`src/rtl/alu_result_fifo.sv`:
```
// First-word-fall-through result FIFO behind the 16-bit ALU, with sticky status.
// Optional saturating drop counter: define ALU_RESULT_FIFO_DROP_CNT_EN.
module alu_result_fifo #(
   parameter int WIDTH = 16,
   parameter int DEPTH = 4
) (
   input  logic                       clk,
   input  logic                       rst_n,
   input  logic                       in_valid,
   input  logic [WIDTH-1:0]           in_w,
   input  logic                       in_zer,
   input  logic                       in_neg,
   input  logic [2:0]                 in_opc,
   output logic                       out_valid,
   input  logic                       out_ready,
   output logic [WIDTH-1:0]           out_w,
   output logic                       out_zer,
   output logic                       out_neg,
   output logic [2:0]                 out_opc,
   output logic [$clog2(DEPTH+1)-1:0] count,
   output logic                       full,
   output logic                       empty,
   input  logic                       clr_sticky,
   output logic                       sticky_zer,
   output logic                       sticky_neg,
   output logic                       sticky_ovf,
   output logic [7:0]                 drop_cnt
);

   localparam int AW = $clog2(DEPTH);
   localparam int CW = $clog2(DEPTH+1);

   logic [WIDTH-1:0] mem_w   [DEPTH];
   logic             mem_zer [DEPTH];
   logic             mem_neg [DEPTH];
   logic [2:0]       mem_opc [DEPTH];

   logic [AW-1:0] wr_ptr;
   logic [AW-1:0] rd_ptr;
   logic [CW-1:0] cnt;
   logic          pop;
   logic          push;
   logic          drop;

   assign empty     = (cnt == '0);
   assign full      = (cnt == CW'(DEPTH));
   assign out_valid = !empty;
   assign count     = cnt;

   // A full FIFO still accepts when the head leaves in the same cycle.
   assign pop  = out_valid & out_ready;
   assign push = in_valid & (!full | pop);
   assign drop = in_valid & full & !pop;

   always_ff @(posedge clk) begin
      if (push) begin
         mem_w[wr_ptr]   <= in_w;
         mem_zer[wr_ptr] <= in_zer;
         mem_neg[wr_ptr] <= in_neg;
         mem_opc[wr_ptr] <= in_opc;
      end
   end

   always_ff @(posedge clk or negedge rst_n) begin
      if (!rst_n) begin
         wr_ptr <= '0;
         rd_ptr <= '0;
         cnt    <= '0;
      end else begin
         if (push) wr_ptr <= wr_ptr + AW'(1);
         if (pop)  rd_ptr <= rd_ptr + AW'(1);
         if (push && !pop)
            cnt <= cnt + CW'(1);
         else if (pop && !push)
            cnt <= cnt - CW'(1);
      end
   end

   assign out_w   = empty ? '0   : mem_w[rd_ptr];
   assign out_zer = empty ? 1'b0 : mem_zer[rd_ptr];
   assign out_neg = empty ? 1'b0 : mem_neg[rd_ptr];
   assign out_opc = empty ? 3'd0 : mem_opc[rd_ptr];

   // Set takes priority over a same-cycle clear.
   always_ff @(posedge clk or negedge rst_n) begin
      if (!rst_n) begin
         sticky_zer <= 1'b0;
         sticky_neg <= 1'b0;
         sticky_ovf <= 1'b0;
      end else begin
         sticky_zer <= (push & in_zer) | (sticky_zer & !clr_sticky);
         sticky_neg <= (push & in_neg) | (sticky_neg & !clr_sticky);
         sticky_ovf <= drop | (sticky_ovf & !clr_sticky);
      end
   end

`ifdef ALU_RESULT_FIFO_DROP_CNT_EN
   logic [7:0] drop_q;

   always_ff @(posedge clk or negedge rst_n) begin
      if (!rst_n)
         drop_q <= 8'h00;
      else if (drop && drop_q != 8'hFF)
         drop_q <= drop_q + 8'h01;
   end

   assign drop_cnt = drop_q;
`else
   assign drop_cnt = 8'h00;
`endif

endmodule

```
`config.mk`:
```
export PLATFORM = ihp-sg13g2
export DESIGN_NAME = alu_result_fifo
export DESIGN_NICKNAME = d
export VERILOG_FILES = /design/src/rtl/alu_result_fifo.sv
export SDC_FILE = /design/constraint.sdc
export NUM_CORES = 1
export LEC_CHECK = 0
export BUFFER_PORTS_ARGS = -buffer_cell sg13g2_buf_1
export CAP_MARGIN = 20
export CORE_UTILIZATION = 38
export DETAILED_ROUTE_END_ITERATION = 8
export PLACE_DENSITY_LB_ADDON = 0.25
export SLEW_MARGIN = 20
export SYNTH_ARGS = -nofsm -noshare
export SYNTH_HDL_FRONTEND = slang
export SYNTH_SLANG_ARGS = --single-unit
```
`constraint.sdc`:
```
create_clock -name clk -period 3.2 [get_ports clk]
set_clock_uncertainty 0.05 [all_clocks]
set_input_delay 0.48 -clock clk [delete_from_list [all_inputs] [get_ports clk]]
set_output_delay 0.48 -clock clk [all_outputs]
set_load 0.01 [all_outputs]
```
==> results.sh, run 1 <==
export IMPL_die_area_sq_mm=0.03251
export IMPL_cts_hold_buf=0
export IMPL_setup_tns_ns=0
export IMPL_grt_pass1_vias=2849
export IMPL_synth_seq_cells=94
export IMPL_cts_tree="done"
export IMPL_cts_clk_slew_worst_paths_ns=0.03
export IMPL_drt_pass1_iterations=4
export IMPL_cts_max_level=4
export IMPL_worst_pin_slew_ns=0.4988
export IMPL_routed_wl_um=12670
export IMPL_slowest_delay_ns=0.44
export IMPL_cts_setup_buffers=0
export IMPL_finalCritPeriodShare_pct=64.04
export IMPL_cts_buffer_depth=2
export IMPL_synth_top_area_share_pct=57.40
export IMPL_rrSetupSlack_ns=1.52
export IMPL_area_growth_pct=19.65
export IMPL_diodes=0
export IMPL_dp_slack_ns=1.273
export IMPL_power_total_w=0.005168
export IMPL_ys_seq_area_share_pct=57.40
export IMPL_hold_viol=0
export IMPL_vias_per_cell=5.402
export IMPL_critPathCaptureType="output port"
export IMPL_pin_count=64
export IMPL_ctsResizeCount=0
export IMPL_drc_errors=0
export IMPL_critical_path_top_delay_family="simple AND/OR/NAND/NOR gates"
export IMPL_yosysTopAreaCell="dfrbpq_1"
export IMPL_ys_warnings_count=1
export IMPL_drv_slew=0
export IMPL_cts_root_buf="buf_8"
export IMPL_drtIter0Drc=87
export IMPL_hp_class="flop to flop"
export IMPL_dpl_hpwl_um=9699
export IMPL_violations="max-fanout violations"
export IMPL_synth_top_flop_cell="dfrbpq_1"
export IMPL_drive_gt1_share_pct=5.240
export IMPL_maxCapViolations=0
export IMPL_critPathKind="flop to output port"
export IMPL_syn_area_per_cell_sq_um=26.83
export IMPL_finalSetupViolations=0
export IMPL_fillCellCount=1193
export IMPL_clock_fmax_mhz=488.0
export IMPL_cpMostUsedCell="buf_1"
export IMPL_cts_buffers=17
export IMPL_die_height_um=180.3
export IMPL_rsz0062_at_grt="false"
export IMPL_status="finished with violations"
export IMPL_grt_max_degree=17
export IMPL_fanout_violations=1
export IMPL_cp_required_ns=2.67
export IMPL_grt_pass1_wl_um=19860
export IMPL_io_buffers=55
export IMPL_clkSinkCount=94
export IMPL_die_w_um=180.3
export IMPL_synth_area_leaders="dfrbpq_1, mux2_1, mux4_1"
export IMPL_core_sq_mm=0.02082
export IMPL_clock_latency_ns=0.29
export IMPL_grt_use_total_pct=5.428
export IMPL_powerDensity_mw_per_mm2=538.3
export IMPL_gr_total_overflow=0
export IMPL_start_util_pct=38.53
export IMPL_start_kind="flop"
export IMPL_synth_area_sq_mm=0.008023
export IMPL_n_tap_cell=0
export IMPL_wl_per_cell_um=27.65
export IMPL_crit_fanout=8
export IMPL_path_cells="nor3_1 > buf_1 > buf_1 > nor2b_1 > buf_1"
export IMPL_slew_headroom_pct=80.11
export IMPL_final_nets=484
export IMPL_antenna_found_initial=0
export IMPL_ys_types=31
export IMPL_postRouteAntennaNets=0
export IMPL_worstPathArrival_ns=1.52
export IMPL_vias=2474
export IMPL_power_leakage_nw=761.4
export IMPL_worst_slack_ns=1.151
export IMPL_crit_path_top_delay_cell="nor3_1"
export IMPL_gp_congestion=0.4755
export IMPL_ir_worst_vdd_mv=5.654
export IMPL_crit_buf_inv=3
export IMPL_syn_inst=299
export IMPL_layout_min_cycle_time_ns=2.049
export IMPL_rows=38
per-stage QoR:
| step | hold slack [ns] | area, sq um | utilization, % | std cells |
|---|---|---|---|---|
| 5_1_grt | 0.2664 | 9600 | 46.10 | 458 |
| 6_report | 0.2389 | 9600 | 46.10 | 458 |
| 4_1_cts | 0.2435 | 9600 | 46.10 | 458 |
| 2_1_floorplan | 0.2415 | 8676 | - | 389 |
| 3_5_place_dp | 0.2347 | 8840 | 42.45 | 439 |
| 3_3_place_gp | 0.2316 | 8840 | 42.45 | 439 |
tightest hold or removal path, stage by stage, from the launching register on:
cell and delay (ns):
dfrbpq_1 0.17, nand2b_1 0.04, o21ai_1 0.04
cell usage after synthesis (all sizes together), types with 3 or more instances:
cell type  instances
buf               28
o21ai              5
nand2b             4
inv                5
nor2               4
a21oi              3
nor2b             24
xnor2              4
and2               3
nor3               5
dfrbpq            94
mux4              21
nand3              3
nand2              4
mux2              84
final cells by class:
class / count / area, sq um / area share (%)
multi-input combinational: 170 / 2972 / 30.96
sequential: 94 / 4605 / 47.97
tie: 92 / 667.7 / 6.955
inverter: 5 / 29.03 / 0.3024
clock inverter: 2 / 10.89 / 0.1134
timing repair buffer: 78 / 566.1 / 5.897
clock buffer: 17 / 749.3 / 7.806
layer usage:
metal | vias to the layer above | GRT usage, % | wire, um
Metal1 | 1385 | - | -
Metal2 | 1078 | 13.60 | 6825
Metal3 | 11 | 8.665 | 5715
Metal4 | 0 | 0 | 124
Metal5 | - | 0 | 0
power by group:
part           internal (W)  switching [W]
registers           0.00238       0.000219
logic              0.000912       0.000559
clock network      0.000749       0.000345
total               0.00404        0.00112
cells by family after synthesis:
family	Yosys count	share of synthesized area, %
simple gates	50	5.880
other cells	2	0.1809
buf+inv	33	5.382
mux	105	28.97
flops	94	57.40
xor+xnor	5	0.9046
compound gates	10	1.289
path summary, 6_finish.rpt:
check | from | end | cells past startpoint
max | count[1]$_DFFE_PN0P_ | out_w[6] | 5
min | sticky_zer$_DFF_PN0_ | sticky_zer$_DFF_PN0_ | 2
max reg2reg | count[0]$_DFFE_PN0P_ | mem_w[0][8]$_DFFE_PP_ | 6
min reg2reg | sticky_zer$_DFF_PN0_ | sticky_zer$_DFF_PN0_ | 2
max in group asynchronous | rst_n | rd_ptr[0]$_DFFE_PN0P_ | 2
min in group asynchronous | rst_n | count[0]$_DFFE_PN0P_ | 1
state kept, by name (all words and copies together) (netlist names):
register    flops
rd_ptr          2
mem_w          64
sticky_zer      1
mem_opc        12
wr_ptr          2
mem_zer         4
sticky_neg      1
mem_neg         4
count           3
sticky_ovf      1
placed cells by master, fill, tap and decap left out, types with 2 or more instances in the layout:
cell / count
dfrbpq_1: 94
mux2_1: 84
tiehi: 84
buf_1: 78
nor2b_1: 23
mux4_1: 21
buf_16: 16
tielo: 8
inv_1: 6
o21ai_1: 5
nand2b_1: 4
nand2_1: 4
xnor2_1: 4
nor3_1: 3
and2_1: 3
nand3_1: 3
nor2_1: 3
nor3_2: 2
a21oi_1: 2
Power figures use the tool's default switching activity.
==> run 2: changes to the inputs <==
clock period = 1.9 ns   (was 3.2 ns; I/O delays follow)
==> results.sh, run 2 (synthesis results as in run 1) <==
export IMPL_worstPathArrival_ns=1.35
export IMPL_fanout_violations=1
export IMPL_dpl_hpwl_um=9586
export IMPL_slew_headroom_pct=81.08
export IMPL_core_sq_mm=0.02082
export IMPL_max_flop_register="mem_w"
export IMPL_layout_min_cycle_time_ns=1.683
export IMPL_start_kind="flop"
export IMPL_cts_clk_slew_worst_paths_ns=0.03
export IMPL_ctsResizeCount=0
export IMPL_setup_tns_ns=0
export IMPL_vias_per_cell=5.413
export IMPL_finalCritPeriodShare_pct=88.60
export IMPL_cts_buffer_depth=2
export IMPL_cts_root_buf="buf_8"
export IMPL_cts_hold_buf=0
export IMPL_cts_buffers=17
export IMPL_power_leakage_nw=757.0
export IMPL_start_util_pct=38.53
export IMPL_critPathKind="flop to output port"
export IMPL_wl_per_cell_um=27.52
export IMPL_hold_viol=0
export IMPL_fillCellCount=1193
export IMPL_cts_setup_buffers=0
export IMPL_n_tap_cell=0
export IMPL_clkPwrFrac_pct=21.1
export IMPL_p_seq_share_pct=50.0
export IMPL_gp_congestion=0.4774
export IMPL_drtIter0Drc=95
export IMPL_cp_required_ns=1.56
export IMPL_pin_count=64
export IMPL_postRouteAntennaNets=0
export IMPL_sw_frac_of_total_pct=21.69
export IMPL_grt_pass1_wl_um=19560
export IMPL_clock_fmax_mhz=594.0
export IMPL_grt_pass1_vias=2845
export IMPL_cts_max_level=4
export IMPL_rsz0062_at_grt="false"
export IMPL_hp_class="input pin to async pin"
export IMPL_drive_gt1_share_pct=7.826
export IMPL_final_nets=486
export IMPL_antenna_found_initial=0
export IMPL_critPathCaptureType="output port"
export IMPL_seqCellArea_sq_mm=0.004605
export IMPL_powerDensity_mw_per_mm2=905.3
export IMPL_ir_worst_vdd_mv=5.289
export IMPL_final_cell_mix="dfrbpq_1, mux2_1, tiehi"
export IMPL_io_buffers=55
export IMPL_stdcell_area_sq_mm=0.009700
export IMPL_die_w_um=180.3
export IMPL_worst_pin_slew_ns=0.4744
export IMPL_drc_errors=0
export IMPL_placed_area_sq_mm=0.008940
export IMPL_crit_fanout=8
export IMPL_finalSetupViolations=0
export IMPL_maxCapViolations=0
export IMPL_final_common_cell="dfrbpq_1"
export IMPL_die_height_um=180.3
export IMPL_p_int_w=0.006876
export IMPL_diodes=0
export IMPL_drv_slew=0
export IMPL_cts_tree="done"
export IMPL_rows=38
export IMPL_grt_max_degree=17
export IMPL_status="finished with violations"
export IMPL_combPwrFrac_pct=28.8
export IMPL_switchingPower_w=0.001904
export IMPL_grt_use_total_pct=5.460
export IMPL_clkSinkCount=94
export IMPL_multi_input_area_sq_mm=0.002972
export IMPL_top_regs="mem_w: 64 flops, mem_opc: 12 flops"
export IMPL_largest_register_ffs=64
export IMPL_drt_pass1_iterations=4
export IMPL_vias=2490
export IMPL_routed_wl_um=12660
export IMPL_area_growth_pct=20.90
export IMPL_gr_total_overflow=0
export IMPL_power_total_w=0.008781
export IMPL_die_area_sq_mm=0.03251
export IMPL_violations="max-fanout violations"
export IMPL_clock_latency_ns=0.30
-- run 2: area by class of cell --
class	instances	area share, %
multi-input combinational	170	30.64
sequential	94	47.47
timing repair buffer	80	6.865
tie	92	6.884
inverter	5	0.2993
clock inverter	2	0.1122
clock buffer	17	7.725
-- run 2: per-stage QoR --
step                      utilization, %  hold WS (ns)  setup WS [ns]  cells
final                              46.58        0.1285         0.2166    460
after global routing               46.58       0.08895        0.05444    460
after CTS                          46.58        0.1197         0.1657    460
after detailed placement           42.93        0.2324         0.3412    441
after global placement             42.93        0.2342         0.3979    441
after floorplan                        -        0.2415         0.7293    389
-- run 2: final timing paths --
kind / start / end / slack (ns) / cells past startpoint
max: rd_ptr[0]$_DFFE_PN0P_ / out_w[5] / 0.22 / 4
min: rst_n / count[2]$_DFFE_PN0P_ / 0.13 / 1
max reg2reg: count[0]$_DFFE_PN0P_ / mem_w[2][13]$_DFFE_PP_ / 0.35 / 6
min reg2reg: sticky_ovf$_DFF_PN0_ / sticky_ovf$_DFF_PN0_ / 0.24 / 2
max in group asynchronous: rst_n / wr_ptr[0]$_DFFE_PN0P_ / 1.37 / 2
min in group clk: clr_sticky / sticky_zer$_DFF_PN0_ / 0.14 / 3
-- run 2: layer usage --
| layer | vias up | part of all wire, % | wire (um) | track usage (%) |
|---|---|---|---|---|
| Metal5 | - | 0 | 0 | 0 |
| Metal4 | 0 | 0.27 | 34 | 0 |
| Metal1 | 1383 | - | - | - |
| Metal3 | 10 | 46 | 5797 | 8.895 |
| Metal2 | 1097 | 54 | 6825 | 13.44 |
-- run 2: critical path, cell delays in order, from the launching register on --
cell	delay, ns
dfrbpq_1	0.40
buf_1	0.20
mux4_1	0.27
nor2b_1	0.08
buf_1	0.09
-- run 2: power by group through the flow --
stage / clock [W] / sequential [W] / combinational [W]
2_1_floorplan: 0 / 0.00426 / 0.00207
3_3_place_gp: 0 / 0.00441 / 0.00255
3_5_place_dp: 0 / 0.00443 / 0.00259
4_1_cts: 0.00189 / 0.00441 / 0.00260
5_1_grt: 0.00196 / 0.00448 / 0.00277
6_report: 0.00186 / 0.00439 / 0.00253
==> run 3: changes to the inputs <==
CORE_MARGIN = 20   (was default)
SKIP_LAST_GASP = 1   (was default)
TNS_END_PERCENT = 50   (was default)
==> results.sh, run 3 (synthesis results as in run 1) <==
export IMPL_drv_slew=0
export IMPL_die_area_sq_mm=0.03434
export IMPL_fanout_violations=1
export IMPL_vias_per_cell=5.453
export IMPL_power_total_w=0.008741
export IMPL_largest_register_ffs=64
export IMPL_wl_per_cell_um=28.22
export IMPL_postRouteAntennaNets=0
export IMPL_rrSetupSlack_ns=0.43
export IMPL_start_util_pct=39.57
export IMPL_diodes=0
export IMPL_final_common_cell="dfrbpq_1"
export IMPL_slew_headroom_pct=86.62
export IMPL_powerDensity_mw_per_mm2=905.5
export IMPL_start_kind="flop"
export IMPL_cts_buffer_depth=2
export IMPL_pin_count=64
export IMPL_critPathCaptureType="output port"
export IMPL_clock_latency_ns=0.29
export IMPL_hp_class="input pin to async pin"
export IMPL_final_cell_mix="dfrbpq_1, mux2_1, tiehi"
export IMPL_dp_slack_ns=0.3398
export IMPL_worstPathArrival_ns=1.39
export IMPL_cts_setup_buffers=0
export IMPL_io_buffers=55
export IMPL_vias=2514
export IMPL_n_tap_cell=0
export IMPL_path_cells="buf_4 > mux4_1 > nor2b_1 > buf_1"
export IMPL_multi_input_area_sq_mm=0.002972
export IMPL_drc_errors=0
export IMPL_antenna_found_initial=0
export IMPL_power_leakage_nw=727.7
export IMPL_maxCapViolations=0
export IMPL_area_growth_pct=20.31
export IMPL_gp_congestion=0.4919
export IMPL_worst_pin_slew_ns=0.3355
export IMPL_drt_pass1_iterations=4
export IMPL_critPathLaunch="rd_ptr[0]$_DFFE_PN0P_"
export IMPL_critical_path_top_delay_family="flip-flops"
export IMPL_critPathKind="flop to output port"
export IMPL_status="finished with violations"
export IMPL_cp_depth=4
export IMPL_dpl_hpwl_um=10000
export IMPL_cts_buffers=17
export IMPL_crit_buf_inv=2
export IMPL_finalCritPeriodShare_pct=90.79
export IMPL_cts_hold_buf=0
export IMPL_cts_tree="done"
export IMPL_worst_slack_ns=0.1749
export IMPL_slowest_delay_ns=0.39
export IMPL_die_w_um=185.3
export IMPL_core_sq_mm=0.02027
export IMPL_final_nets=487
export IMPL_grt_pass1_wl_um=20540
export IMPL_cp_required_ns=1.56
export IMPL_grt_use_total_pct=5.409
export IMPL_rsz0062_at_grt="false"
export IMPL_routed_wl_um=13010
export IMPL_grt_max_degree=17
export IMPL_ir_worst_vdd_mv=5.115
export IMPL_cts_root_buf="buf_8"
export IMPL_max_flop_register="mem_w"
export IMPL_rr_endpoint="mem_w[2][7]$_DFFE_PP_"
export IMPL_seqCellArea_sq_mm=0.004605
export IMPL_clock_fmax_mhz=579.7
export IMPL_violations="max-fanout violations"
export IMPL_crit_path_top_delay_cell="dfrbpq_1"
export IMPL_drive_gt1_share_pct=6.508
export IMPL_fin_util_pct=47.61
export IMPL_rows=37
export IMPL_finalSetupViolations=0
export IMPL_r2r_cells=5
export IMPL_gr_total_overflow=0
export IMPL_ctsResizeCount=0
export IMPL_clkSinkCount=94
export IMPL_crit_path_end="out_w[0]"
export IMPL_setup_tns_ns=0
export IMPL_top_regs="mem_w: 64 flops, mem_opc: 12 flops"
export IMPL_grt_pass1_vias=2971
export IMPL_crit_fanout=8
export IMPL_drtIter0Drc=72
export IMPL_cts_clk_slew_worst_paths_ns=0.03
export IMPL_layout_min_cycle_time_ns=1.725
export IMPL_die_height_um=185.3
export IMPL_hold_viol=0
export IMPL_fillCellCount=1119
export IMPL_timing_rr_start="count[1]$_DFFE_PN0P_"
export IMPL_cts_max_level=4
-- run 3: cell count changes in the layout (fill, tap and decap cells not counted), sizes merged --
cell,delta
buf,+1
-- run 3: layout make-up --
cell class | count | share of cell area (%)
multi-input combinational | 170 | 30.79
tie | 92 | 6.917
inverter | 5 | 0.3008
clock inverter | 2 | 0.1128
clock buffer | 17 | 7.763
timing repair buffer | 81 | 6.410
sequential | 94 | 47.71
-- run 3: routing by layer --
layer	part of all wire, %	track usage (%)	vias up	routed length, um
Metal4	0.51	0	0	66
Metal3	46	9.338	12	6037
Metal5	0	0	-	0
Metal2	53	12.64	1118	6907
Metal1	-	-	1384	-
-- run 3: how the worst min path moves through the flow --
stage | start | endpoint | slack [ns]
finish | rst_n | count[0]$_DFFE_PN0P_ | 0.16
global route | rst_n | count[0]$_DFFE_PN0P_ | 0.15
CTS | rst_n | count[2]$_DFFE_PN0P_ | 0.15
detailed placement | sticky_ovf$_DFF_PN0_ | sticky_ovf$_DFF_PN0_ | 0.24
global placement | sticky_ovf$_DFF_PN0_ | sticky_ovf$_DFF_PN0_ | 0.23
floorplan | sticky_ovf$_DFF_PN0_ | sticky_ovf$_DFF_PN0_ | 0.24
-- run 3: where the power goes --
part | internal [W] | switching (W)
Sequential | 0.00401 | 0.000381
Clock | 0.00126 | 0.000583
Combinational | 0.00156 | 0.000939
Total | 0.00684 | 0.00190
-- run 3: stage by stage --
stage,cells,hold WS [ns],area (sq um)
3_5_place_dp,442,0.2375,8892
5_1_grt,461,0.1513,9653
2_1_floorplan,389,0.2415,8676
3_3_place_gp,442,0.2319,8892
4_1_cts,461,0.1469,9653
6_report,461,0.1563,9653
